### src/rtl/ramz_pkg.sv
// ramz_pkg: shared types for the ramz read-side drain.
// Widths, FSM encoding and byte-lane index.
package ramz_pkg;
  localparam int RAMZ_ADDR_W = 5;
  localparam int RAMZ_DATA_W = 32;

  typedef enum logic [2:0] {
    IDLE,
    PRIME,
    LOAD,
    SEND,
    DONE
  } state_t;

  typedef logic [1:0] lane_t;
endpackage

### src/rtl/ramz_word_ser.sv
// ramz_word_ser: 32->8 serializer with one-word holding register.
// A word loads straight into the shifter when it is free, else into hold.
module ramz_word_ser
  import ramz_pkg::*;
#(
  parameter int DATA_W    = RAMZ_DATA_W,
  parameter bit LSB_FIRST = 1'b1
) (
  input  logic              clk,
  input  logic              rst,
  input  logic              ld,
  input  logic [DATA_W-1:0] ld_word,
  input  logic              ld_last,
  output logic              take,
  output logic              end_run,
  output logic [7:0]        m_data,
  output logic              m_valid,
  input  logic              m_ready,
  output logic              m_last
);
  logic [DATA_W-1:0] sh;
  logic [DATA_W-1:0] hold;
  logic [DATA_W-1:0] sh_nxt;
  logic              sh_last;
  logic              hold_vld;
  logic              hold_last;
  lane_t             lane;
  logic              fire;
  logic              wend;
  logic              free;

  assign fire    = m_valid & m_ready;
  assign wend    = fire & (lane == 2'd3);
  assign free    = !m_valid | wend;
  assign take    = free & (hold_vld | ld);
  assign end_run = wend & sh_last;
  assign m_data  = LSB_FIRST ? sh[7:0] : sh[DATA_W-1 -: 8];
  assign m_last  = m_valid & sh_last & (lane == 2'd3);
  assign sh_nxt  = LSB_FIRST ? {8'h00, sh[DATA_W-1:8]}
                             : {sh[DATA_W-9:0], 8'h00};

  // shifter reload from hold (or bypass), byte shifting and hold capture
  always_ff @(posedge clk) begin
    if (rst) begin
      sh        <= '0;
      sh_last   <= 1'b0;
      hold      <= '0;
      hold_vld  <= 1'b0;
      hold_last <= 1'b0;
      lane      <= '0;
      m_valid   <= 1'b0;
    end else if (free) begin
      if (hold_vld) begin
        sh       <= hold;
        sh_last  <= hold_last;
        lane     <= '0;
        m_valid  <= 1'b1;
        hold_vld <= ld;
        if (ld) begin
          hold      <= ld_word;
          hold_last <= ld_last;
        end
      end else if (ld) begin
        sh      <= ld_word;
        sh_last <= ld_last;
        lane    <= '0;
        m_valid <= 1'b1;
      end else begin
        sh      <= '0;
        sh_last <= 1'b0;
        m_valid <= 1'b0;
      end
    end else begin
      if (fire) begin
        sh   <= sh_nxt;
        lane <= lane + 2'd1;
      end
      if (ld) begin
        hold      <= ld_word;
        hold_last <= ld_last;
        hold_vld  <= 1'b1;
      end
    end
  end
endmodule

### src/rtl/ramz_drain.sv
// ramz_drain: reads a run of RAM words and streams them as bytes.
// Option RAMZ_DRAIN_CKSUM_EN adds an 8-bit running byte sum output.
module ramz_drain
  import ramz_pkg::*;
#(
  parameter int ADDR_W    = RAMZ_ADDR_W,
  parameter int DATA_W    = RAMZ_DATA_W,
  parameter bit LSB_FIRST = 1'b1
) (
  input  logic              clk,
  input  logic              rst,
  input  logic              start,
  input  logic [ADDR_W-1:0] base,
  input  logic [ADDR_W:0]   len,
  output logic              busy,
  output logic              done,
  output logic [ADDR_W-1:0] ram_addr,
  input  logic [DATA_W-1:0] ram_dout,
  output logic [7:0]        m_data,
  output logic              m_valid,
  input  logic              m_ready,
  output logic              m_last
`ifdef RAMZ_DRAIN_CKSUM_EN
  ,
  output logic [7:0]        cksum
`endif
);
  state_t          st;
  logic [ADDR_W:0] len_q;
  logic [ADDR_W:0] fcnt;
  logic            rq0;
  logic            rq1;
  logic            rl0;
  logic            rl1;
  logic            take;
  logic            end_run;
  logic            more;

  assign more = fcnt < len_q;

  ramz_word_ser #(
    .DATA_W   (DATA_W),
    .LSB_FIRST(LSB_FIRST)
  ) u_ser (
    .clk    (clk),
    .rst    (rst),
    .ld     (rq1),
    .ld_word(ram_dout),
    .ld_last(rl1),
    .take   (take),
    .end_run(end_run),
    .m_data (m_data),
    .m_valid(m_valid),
    .m_ready(m_ready),
    .m_last (m_last)
  );

  // run FSM, address counter and read-latency pipeline
  always_ff @(posedge clk) begin
    if (rst) begin
      st       <= IDLE;
      busy     <= 1'b0;
      done     <= 1'b0;
      ram_addr <= '0;
      len_q    <= '0;
      fcnt     <= '0;
      rq0      <= 1'b0;
      rq1      <= 1'b0;
      rl0      <= 1'b0;
      rl1      <= 1'b0;
    end else begin
      done <= 1'b0;
      rq0  <= 1'b0;
      rq1  <= rq0;
      rl1  <= rl0;
      if (busy && take && more) begin
        ram_addr <= ram_addr + ADDR_W'(1);
        fcnt     <= fcnt + (ADDR_W+1)'(1);
        rq0      <= 1'b1;
        rl0      <= (fcnt == len_q - (ADDR_W+1)'(1));
      end
      unique case (st)
        IDLE: begin
          if (start) begin
            if (len == '0) begin
              st   <= DONE;
              done <= 1'b1;
            end else begin
              st       <= PRIME;
              busy     <= 1'b1;
              len_q    <= len;
              ram_addr <= base;
              fcnt     <= (ADDR_W+1)'(1);
              rq0      <= 1'b1;
              rl0      <= (len == (ADDR_W+1)'(1));
            end
          end
        end
        PRIME: st <= LOAD;
        LOAD:  st <= SEND;
        SEND: begin
          if (end_run) begin
            st   <= DONE;
            done <= 1'b1;
            busy <= 1'b0;
          end
        end
        DONE:    st <= IDLE;
        default: st <= IDLE;
      endcase
    end
  end

`ifdef RAMZ_DRAIN_CKSUM_EN
  // modular sum of transferred bytes, cleared on each accepted start
  always_ff @(posedge clk) begin
    if (rst) begin
      cksum <= '0;
    end else if (st == IDLE && start) begin
      cksum <= '0;
    end else if (m_valid && m_ready) begin
      cksum <= cksum + m_data;
    end
  end
`endif
endmodule

### config.mk
export PLATFORM = asap7
export DESIGN_NAME = ramz_drain
export DESIGN_NICKNAME = d
export VERILOG_FILES = /design/src/rtl/ramz_pkg.sv /design/src/rtl/ramz_word_ser.sv /design/src/rtl/ramz_drain.sv
export SDC_FILE = /design/constraint.sdc
export NUM_CORES = 1
export LEC_CHECK = 0
export ABC_AREA = 1
export BUFFER_PORTS_ARGS = -buffer_cell BUFx3_ASAP7_75t_R
export CORE_MARGIN = 0.75
export CORE_UTILIZATION = 61
export CORNER = BC
export CTS_BUF_LIST = BUFx8_ASAP7_75t_R
export CTS_CLUSTER_SIZE = 24
export DETAILED_ROUTE_END_ITERATION = 8
export PLACE_DENSITY = 0.84
export SYNTH_ARGS = -nofsm -noshare
export SYNTH_HDL_FRONTEND = slang
export SYNTH_HIERARCHICAL = 1
export SYNTH_MINIMUM_KEEP_SIZE = 0
export SYNTH_SLANG_ARGS = --single-unit
export TNS_END_PERCENT = 20
### constraint.sdc
# times in ps, capacitances in fF
create_clock -name clk -period 300 [get_ports clk]
set_input_delay 15 -clock clk [delete_from_list [all_inputs] [get_ports clk]]
set_output_delay 15 -clock clk [all_outputs]
set_load 1 [all_outputs]
==> results of run 1 <==
## tightest hold or removal path, stage by stage
cell and delay [ps]:
BUFx3 10, INVx1 7, NOR2x1 9, AO22x2 15
## stage by stage
stage | total power, mW | instance area (um2) | hold WS (ps)
finish | 1.09 | 93.6 | 1.29
detailed placement | 0.760 | 86.3 | 30.5
global route | 1.11 | 93.6 | 1.04
global placement | 0.758 | 86.3 | 30.0
floorplan | 0.715 | 80.8 | 17.1
CTS | 1.09 | 93.6 | 1.25
## cells by family after synthesis
family	count (synthesis)	share of synthesized area
XOR/XNOR	9	0.0180
buffers and inverters	132	0.0955
AND/OR/NAND/NOR	228	0.267
AO/OA/AOI/OAI	196	0.273
flip-flops	96	0.346
## power breakdown
group	switching, mW	leakage, nW	internal (mW)	total, mW
Combinational	0.132	42.0	0.108	0.240
Clock	0.175	1.66	0.146	0.321
Sequential	0.0153	15.8	0.511	0.526
## cells in the final DEF, fill, tap and decap left out
cell and count:
AO22x1 4, AND2x2 49, XOR2x1 1, BUFx3 70, AO21x1 44, OA211x2 1
OR2x2 1, AOI21x1 58, NAND3x2 1, AOI221x1 1, INVx3 4, NOR2x1 90
NAND3x1 8, INVx1 78, NOR2x2 6, BUFx6f 2, INVx4 2, OA21x2 17
XOR2x2 5, AND4x2 1, DFFHQNx1 96, INVx6 1, INVx2 12, BUFx8 9
AOI211x1 1, INVx5 1, XNOR2x2 3, OAI21x1 53, AOI22x1 15, AO22x2 2
BUFx2 72, AND3x1 7, NAND2x1 59, NAND2x2 5, NOR3x2 1
## metal layers
metal | GRT usage | up-vias | part of all wire
M1 | - | 2320 | -
M2 | 0.257 | 3055 | 0.38
M3 | 0.237 | 301 | 0.50
M4 | 0.0245 | 59 | 0.086
M5 | 0.0340 | 0 | 0.029
M6 | 0 | 0 | 0
M7 | 0 | - | 0
## final timing paths
| path | from | end | cells past startpoint |
|---|---|---|---|
| max | u_ser/hold_vld | fcnt[4] | 10 |
| min | len[0] | len_q[0] | 4 |
| max reg2reg | u_ser/hold_vld | fcnt[4] | 10 |
| min reg2reg | rq0 | rq1 | 1 |
## area by class of cell
cell class                      count  area, um2  share of cell area
Multi-Input combinational cell    433       45.1               0.482
Clock buffer                        9       1.57              0.0168
Tap cell                           84       2.45              0.0262
Inverter                           91       4.33              0.0463
Sequential cell                    96       28.0               0.299
Clock inverter                      7      0.467             0.00499
Timing Repair Buffer              144       11.7               0.125
## registers in the layout (all words and copies together), names as in the netlist, 2 cells and up
name	flops
len_q	6
st	3
u_ser/lane	2
u_ser/sh	32
ram_addr	5
fcnt	6
u_ser/hold	32
==> flow_results.org, run 1 <==
** Logic synthesis
- For this run, the leading register cell type out of synthesis is DFFHQNx1.
- The synthesized netlist occupies a cell area of 80.8 um2.
- The netlist uses 34 different library cells.
- For this run, asynchronously set or reset flops after synthesis account for 0.
- When the netlist entered floorplanning its net count stood at 708.
- For this run, the number of Yosys warnings is 33.
- Cell types occupying the most area after synthesis :: DFFHQNx1, NOR2x1, AOI21x1
- List of most frequent post-synthesis cells :: DFFHQNx1, NOR2x1, INVx1
- Cell type contributing the most total cell area after synthesis :: DFFHQNx1
- The most common cell in the synthesized netlist is DFFHQNx1.
- The synthesized design contains 96 register bits.
- After technology mapping, the gate count stands at 661.
- Area share of the largest cell type after synthesis :: 0.346
- Average cell area after synthesis :: 0.122 um2
- Seq/Total Area, Yosys :: 0.346

** Clock network
- Root cell of the clock tree :: BUFx8
- For this design, the CTS-stage hold fixing added 72 buffers.
- Inserted Clock Buffers :: 9
- The H-tree was split into 3 levels.
- Maximum root-to-sink buffer count :: 2
- After clock tree synthesis, the clock-pin slew on the worst setup and hold paths is 15 ps.
- Insertion delay of the later-clocked pin in the worst-skew pair :: 42 ps
- Post-CTS repair changed the size of 0 cells.
- TritonCTS clock tree :: done
- Clk sinks :: 96
- Buffers added to address setup during post-CTS repair amount to 0.

** STA
- At the pin with the least slew margin, the transition time is 145 ps.
- In this run the tightest slew margin relative to its limit is 0.547.
- RSZ-0062 raised after global routing :: false
- The final max-slew violation count came to 0.
- Fmax :: 4.00 GHz
- For the final database, setup skew stands at 2.82 ps.
- For the final routed database, the setup TNS stands at 0 ps.
- Final clock period utilization by the worst path :: 0.833
- Hold violation count in the final report :: 0
- Setup violators final :: 0
- Setup slack after layout :: 50.1 ps
- Subtracting the final worst setup slack from the clock period gives 250 ps.

** Route
- For this run, design rule violations remaining after detail routing come to 0.
- M2 layer wirelength in the final routing :: 560 um
- Avg Vias per Cell :: 6.64
- Routed len/inst :: 1.69 um
- For this block, the via count after detailed routing is 5,735.
- Antenna viol nets, final :: 0
- The detailed router finished its first iteration with 77 violations.
- In the detailed route, the total length drawn on M4 is 125 um.
- DR WL M3 :: 730 um
- Number of iterations in the first detailed-routing pass :: 4
- The final layout contains routed wiring with a total length of 1460 um.

** Die
- Die Outline Area :: 169 um2
- I/O pin cnt :: 64
- The die is 13.0 um wide.
- Core footprint :: 130 um2
- Die extent in y :: 13.0 um
- Starting density of the core :: 0.619
- Std cell rows :: 42

** Global routing
- Pin count of the biggest net entering global routing :: 39
- Overall overflow remaining after global route :: 0
- The number of global-route vias before repair is 5,697.
- Across every metal layer, demand over resource in global routing totals 0.114.
- Global-route wire length before repair :: 2470 um

** Pwr
- For this design the static power due to leakage is 59.5 nW.
- Power spread over the standard cell area amounts to 11,600 nW/um2.
- Maximum vdd drop :: 4210 uV

** Placement
- Final weighted congestion of routability-driven global placement :: 0.535
- After legalization and detailed placement, the total HPWL measured 1000 um.
- OpenSTA, run right after detailed placement, puts the worst setup slack at 48.4 ps.
- Once placement completed, the tool counted placed cells totaling 776.
- The count of buffers added on input and output ports is 63.

** Layout
- Finished Core Util :: 0.717
- The net count of the finished layout is 822.
- Compared with the post-synthesis result, the final layout area differs by 15.8%.
- Antenna diode count :: 0
- Fraction of final layout cells sized beyond drive strength 1 :: 0.340
- Final instance count without filler cells :: 864
- Filler Cells Inserted :: 650

** Worst setup path
- Startpoint Class :: flop
- STA puts the critical path data required time at 335 ps.
- Crit. End Element :: flop
- Across all register-to-register paths, the minimum setup slack is 50 ps.
- Together, buffers and inverters on the worst path number 1.
- Data arrives at the worst endpoint at 285 ps.
- The most numerous cell type found on the critical path is NOR2x1.
- The largest individual stage delay along the critical path comes from the cell AOI21x1.
- Walking the worst path, the cells encountered are INVx3, NOR2x1, NOR2x1, NAND2x1, NOR2x1, OAI21x1, AOI21x1, NAND2x1, AND2x2, NOR2x2.
- Along the worst path, the maximum fanout reaches 15.
- The kind of cell with the highest combined delay along the critical path is simple AND/OR/NAND/NOR gates.
- On the worst path, the slowest cell contributes a delay of 46 ps.
- The critical path is of the flop to flop type.

** Status
- Status :: completed

** Min path
- The min-delay analysis places its worst path in the category input pin to flop.

** Run
- Max-cap check violation count :: 0
Note: power is estimated with default switching activity, not from simulation.
==> inputs of run 2 (changes only) <==
clock period = 260 ps   (was 300 ps; I/O delays follow)
==> run 2 against run 1 <==
Clock power is 20% higher. Maximum frequency down 2.5%. Via count down 1.2%. Cell count up 1.2%. Flip-flop and latch count unchanged.
==> flow_results.org, run 2 (synthesized netlist as in run 1, its figures left out) <==
** Status
- Status :: completed

** Run
- The number of maximum-capacitance constraint violations is 0 (unchanged).

** Pwr
- The switching power share of the total came to 0.301 (+0.00426).
- Sequential Power Share :: 0.478 (-0.006)
- Power density relative to cell area :: 13,400 nW/um2 (+16%)
- The switching power summed over all nets was 0.382 mW (+18%).
- The maximum vdd drop was 6020 uV (+43%).
- The total internal power is 0.887 mW (+16%).
- The leakage power came to 60.4 nW (+1.6%).
- Share of total power in combinational logic :: 0.219 (-0.002)
- Portion of total power attributed to the clock network :: 0.303 (+0.008)

** STA
- Setup violators final :: 0 (unchanged)
- The total negative setup slack was 0 ps (unchanged).
- Setup repair after global routing left no endpoint under its margin.
- The number of hold violations in the final report came to 0 (unchanged).
- Setup slack after layout :: 3.84 ps (-46.3 ps)
- Normalized max-slew margin :: 0.652 (+0.104)
- The final max-slew violation count is 0 (unchanged).
- Final clock period utilization by the worst path :: 0.985 (+0.152)
- The largest clock skew in the final design was 2.74 ps (-0.0790 ps).
- Slew @ Worst Pin :: 111 ps (-33.4 ps)
- Final period demand of the worst path :: 256 ps (+6.28 ps)
- Fmax :: 3.90 GHz (-2.5%)

** Min path
- Worst min-delay path category :: input pin to flop

** Global routing
- Overall overflow remaining after global route :: 0 (unchanged)
- The total routing usage reported by global routing is 0.114 (+0.000575).
- Global-route wire length before repair :: 2480 um (+0.20%)
- The number of global-route vias before repair came to 5,600 (-1.7%).
- The maximum number of pins on one net before global-route repair came to 48 (+23%).

** Clock network
- Insertion delay of the later-clocked pin in the worst-skew pair :: 42 ps (about the same)
- Maximum root-to-sink buffer count :: 2 (unchanged)
- Clk sinks :: 96 (unchanged)
- Count of H-tree levels built during CTS :: 3 (unchanged)
- The post-CTS repair timing setup buffer count is 0 (unchanged).
- The number of CTS-inserted buffers is 9 (unchanged).
- Clk slew on worst S/H paths :: 15 ps (about the same)
- TritonCTS clock tree :: done
- Root cell of the clock tree :: BUFx8

** Die
- The floorplan core area was 130 um2 (unchanged).
- Die Outline Area :: 169 um2 (unchanged)
- Std cell rows :: 42 (unchanged)
- I/O pin cnt :: 64 (unchanged)
- The die boundary height came to 13.0 um (unchanged).
- Starting density of the core :: 0.619 (unchanged)
- The horizontal die dimension is 13.0 um (unchanged).

** Layout
- Area grow syn2layout :: 17.0%
- The share of cells above drive strength 1 came to 0.349 (+0.00962).
- The largest registers in the layout are u_ser/hold x32, u_ser/sh x32.
- The number of fillers in the final layout was 657 (+1.1%).
- Antenna diode count :: 0 (unchanged)
- The library cells used most frequently in the layout, excluding fill and tap cells, are DFFHQNx1, NOR2x1, INVx1, BUFx2, BUFx3.
- The number of nets in the layout was 832 (+1.2%).
- Most frequent standard cell in the layout excluding fill and tap cells :: DFFHQNx1

** Placement
- The weighted congestion reported at the end of routability-driven placement was 0.559 (+4.5%).
- HPWL reported at the end of detailed placement :: 1030 um (+2.5%)
- Worst setup timing slack at the placement stage :: 32.0 ps (-16.4 ps)
- The number of input and output port buffers inserted is 63 (unchanged).

** Route
- The total number of vias is 5,664 (-1.2%).
- The remaining number of nets flagged by the antenna check after routing was 0 (unchanged).
- The first-iteration detailed-routing DRC count came to 94 (+22%).
- The detailed-route DRC error count came to 0 (unchanged).
- Routed len/inst :: 1.67 um (-1.2%)
- Avg Vias per Cell :: 6.48 (-2.4%)
- The final routed wirelength across all metal layers came to 1460 um (about the same).
- The count of TritonRoute iterations in the first routing pass was 4 (unchanged).

** Worst setup path
- Required arrival time at the worst endpoint :: 294 ps (-41 ps)
- The critical path is of the flop to flop type.
- The worst setup path is launched from a flop.
- WP data arrival :: 290 ps (+5 ps)
- Highest fanout seen on the critical path :: 47 (+32)
- The worst setup path is captured at a flop.
## run 2: cell types whose count changed in the layout (fill, tap and decap cells not counted), sizes merged
cell	change
BUF	+10
## run 2: layer usage
| layer | up-vias | global-route usage | wire, um |
|---|---|---|---|
| M1 | 2339 | - | - |
| M2 | 3054 | 0.259 | 585 |
| M3 | 226 | 0.237 | 742 |
| M4 | 45 | 0.0277 | 92 |
| M5 | 0 | 0.0317 | 37 |
| M6 | 0 | 0 | 0 |
| M7 | - | 0 | 0 |
## run 2: power groups by stage
stage	clock network, mW	logic [mW]	registers, mW
after floorplan	0	0.201	0.624
final	0.384	0.278	0.607
after CTS	0.386	0.278	0.607
after global routing	0.402	0.290	0.607
after detailed placement	0	0.252	0.626
after global placement	0	0.248	0.625
## run 2: final cells by class
cell class / count / area, um2 / area share
Timing Repair Buffer: 154 / 12.5 / 0.132
Clock buffer: 9 / 1.57 / 0.0167
Inverter: 91 / 4.33 / 0.0458
Clock inverter: 7 / 0.569 / 0.00601
Tap cell: 84 / 2.45 / 0.0259
Sequential cell: 96 / 28.0 / 0.296
Multi-Input combinational cell: 433 / 45.1 / 0.477
## run 2: timing repair
item	CTS	global route
resized for setup	0	0
endpoints found under the hold margin	68	0
hold buffers	77	0
## run 2: worst paths after layout
path | startpoint | to | slack [ps] | depth (start not counted)
setup / recovery | u_ser/lane[1] | u_ser/hold[14] | 4 | 7
setup reg to reg | u_ser/lane[1] | u_ser/hold[14] | 4 | 7
hold / removal | ram_dout[23] | u_ser/hold[23] | 0.8 | 4
hold reg to reg | rq0 | rq1 | 32 | 1
## run 2: worst max-delay path, stage by stage (launching register included)
cell and delay [ps]:
DFFHQNx1 51, NOR2x1 16, AOI21x1 14, BUFx3 37, OAI21x1 18, BUFx6f 22
AND2x2 35, NOR2x1 8
## run 2: per-stage QoR
step,total power [mW],cells,hold slack [ps],utilization,area [um2]
after global routing,1.30,874,0.159,0.725,94.5
final,1.27,874,0.770,0.725,94.5
after global placement,0.874,781,27.9,0.665,86.8
after CTS,1.27,874,0.0293,0.725,94.5
after detailed placement,0.877,781,28.5,0.665,86.8
after floorplan,0.825,661,15.1,-,80.8
==> inputs of run 3 (changes only) <==
HOLD_SLACK_MARGIN = 12.0   (was unset)
==> run 3 against run 2 <==
Sequential power barely moved. Maximum frequency grew 3.9%. Core utilization grew 2.9 points. Flip-flop and latch count is the same. Cell count is 5.9% higher. First-iteration DRC count rose by 6.4%. Critical endpoint is now u_ser/hold[1]. Non-clock buffer count rose by 52. Clock power about the same. Routed wire length grew 6.9%. Power increased by 1.7%. Setup slack better by 9.7 ps.
==> flow_results.org, run 3 (synthesized netlist as in run 1, its figures left out) <==
** STA
- Setup repair after global routing left no endpoint under its margin.
- The number of hold violations in the final report was 0 (unchanged).
- The final worst-path cycle share was 0.948 (-0.0374).
- Final sum of negative setup slack :: 0 ps (unchanged)
- Setup violators final :: 0 (unchanged)
- Final period demand of the worst path :: 246 ps (-9.71 ps)
- The relative max-transition margin was 0.649 (-0.00311).
- The actual transition at the worst max-transition pin came to 112 ps (+0.995 ps).
- The largest clock skew in the final design was 2.88 ps (+0.142 ps).
- The final max-slew violation count is 0 (unchanged).
- The fmax came to 4.06 GHz (+3.9%).

** Die
- The die boundary height came to 13.0 um (unchanged).
- Std cell rows :: 42 (unchanged)
- The die footprint was 169 um2 (unchanged).
- Core footprint :: 130 um2 (unchanged)
- The horizontal die dimension came to 13.0 um (unchanged).
- I/O pin cnt :: 64 (unchanged)
- Starting density of the core :: 0.619 (unchanged)

** Placement
- The number of input and output port buffers inserted was 63 (unchanged).
- HPWL reported at the end of detailed placement :: 1030 um (unchanged)
- Final weighted congestion of routability-driven global placement :: 0.559 (unchanged)

** Clock network
- The worst-case clock buffer depth came to 2 (unchanged).
- Post-CTS resize count :: 0 (unchanged)
- The post-CTS repair timing setup buffer count was 0 (unchanged).
- The number of CTS-inserted buffers is 9 (unchanged).
- Count of H-tree levels built during CTS :: 3 (unchanged)
- Root cell of the clock tree :: BUFx8
- The number of clock sinks came to 96 (unchanged).
- The latest clock arrival within the worst-skew pair is 42 ps (about the same).
- TritonCTS clock tree :: done
- The hold buffer count at CTS was 129 (+68%).
- Clk slew on worst S/H paths :: 15 ps (about the same)

** Layout
- In the final layout, the registers with the most flip-flops are u_ser/hold x32, u_ser/sh x32.
- Relative to the synthesized area, the layout overhead comes to 21.7%.
- Top library cells by usage in the layout, fill and taps aside :: BUFx2, DFFHQNx1, NOR2x1
- Finished Core Util :: 0.754 (+0.0291)
- Most frequent standard cell in the layout excluding fill and tap cells :: BUFx2
- The share of cells above drive strength 1 was 0.390 (+0.0402).
- The number of fillers in the final layout came to 627 (-4.6%).
- The antenna diode count is 0 (unchanged).
- The number of nets in the layout came to 884 (+6.3%).

** Worst setup path
- The required time of the critical path came to 293 ps (about the same).
- The signal on the critical path passes through NOR2x1, AOI21x1, BUFx3, OAI21x1, BUFx6f, AND2x2, NOR2x1.
- Critical path start-end classification :: flop to flop
- The count of buffer and inverter cells on the critical path was 2 (unchanged).
- Launching point of the worst reg2reg path :: u_ser/lane[1]
- The endpoint identified for the worst register-to-register timing path is u_ser/hold[1].
- Highest fanout seen on the critical path :: 47 (unchanged)
- Number of cells on the worst reg-to-reg path :: 7 (unchanged)
- Among all stages on the critical path, the largest delay is contributed by DFFHQNx1.
- The data arrival time of the critical path is 279 ps (-11 ps).
- STA classifies the critical path endpoint as a flop.
- STA classifies the critical path startpoint as a flop.
- The cell family contributing the most delay on the critical path is buffers and inverters.
- In this design, the critical path's most frequently occurring cell is NOR2x1.
- The worst stage delay on the critical path came to 51 ps (about the same).
- Reg-to-reg slack, setup :: 14 ps (+10 ps)

** Min path
- Worst min-delay path category :: input pin to flop
- The cell depth of the worst hold path came to 5 (+1).
- In this run the most critical hold path is launched from ram_dout[21].
- The worst hold path terminates at u_ser/sh[21].

** Route
- The final routed wirelength across all metal layers is 1560 um (+6.9%).
- The first-iteration detailed-routing DRC count came to 100 (+6.4%).
- Number of iterations in the first detailed-routing pass :: 4 (unchanged)
- The routed via count divided by cell count is 6.45 (-0.48%).
- The remaining number of nets flagged by the antenna check after routing is 0 (unchanged).
- The detailed-route DRC error count came to 0 (unchanged).
- The total number of vias came to 5,972 (+5.4%).
- The average wire per cell in the routed design came to 1.68 um (+0.86%).

** Status
- Status :: completed

** Pwr
- Maximum vdd drop :: 5890 uV (-2.2%)
- The total power is 1.29 mW (+1.7%).
- Power density relative to cell area :: 13,100 nW/um2 (-2.2%)
- Leakage dissipation :: 63.3 nW (+4.8%)

** Global routing
- Overall overflow remaining after global route :: 0 (unchanged)
- Total track usage :: 0.121 (+0.00670)
- Pin count of the biggest net entering global routing :: 48 (unchanged)
- Vias in the first global route :: 5,902 (+5.4%)
- The first-pass GRT wire length came to 2630 um (+6.0%).

** Run
- Max-cap check violation count :: 0 (unchanged)
[run 3: cell types whose count changed in the layout (fill, tap and decap cells not counted)]
cell and delta:
BUFx2 +52
[run 3: per-stage QoR]
step	cells	cell area [um2]	worst slack [ps]	hold slack [ps]
after detailed placement	781	86.8	32.0	28.5
final	926	98.3	13.6	13.0
after global placement	781	86.8	36.0	27.9
after CTS	926	98.3	32.6	12.3
after global routing	926	98.3	12.7	12.1
after floorplan	661	80.8	40.6	15.1
[run 3: worst register-to-register path, delay by kind of cell, from the launching register on]
kind                   cells  stage delay (ps)
DFF                        1               51
buffers and inverters      2               61
and+or+nand+nor            3               79
AOI/OAI and AO/OA          2               47
[run 3: final cells by class]
cell class | count | area (um2) | area share
Multi-Input combinational cell | 433 | 45.1 | 0.459
Inverter | 91 | 4.33 | 0.0440
Tap cell | 84 | 2.45 | 0.0249
Sequential cell | 96 | 28.0 | 0.285
Timing Repair Buffer | 206 | 16.3 | 0.166
Clock inverter | 7 | 0.569 | 0.00578
Clock buffer | 9 | 1.57 | 0.0160
[run 3: power by group]
part           switching, mW  internal [mW]  leakage, nW
clock network          0.214          0.173         1.78
logic                  0.158          0.139         45.8
registers             0.0177          0.589         15.8
[run 3: worst max path at each step]
stage / startpoint / endpoint / slack, ps / cells past startpoint
2_1_floorplan: u_ser/lane[0] / fcnt[2] / 41 / 11
3_3_place_gp: u_ser/lane[0] / u_ser/hold[12] / 36 / 7
3_5_place_dp: u_ser/lane[0] / u_ser/hold[6] / 32 / 7
4_1_cts: u_ser/lane[0] / u_ser/hold[1] / 33 / 7
5_1_grt: u_ser/lane[1] / u_ser/hold[11] / 13 / 7
6_report: u_ser/lane[1] / u_ser/hold[1] / 14 / 7
[run 3: routing by layer]
metal  GRT usage  vias up  wire, um
M3         0.255      292       802
M5        0.0317        0        37
M1             -     2443         -
M2         0.273     3194       597
M6             0        0         0
M4        0.0274       43       120
M7             0        -         0
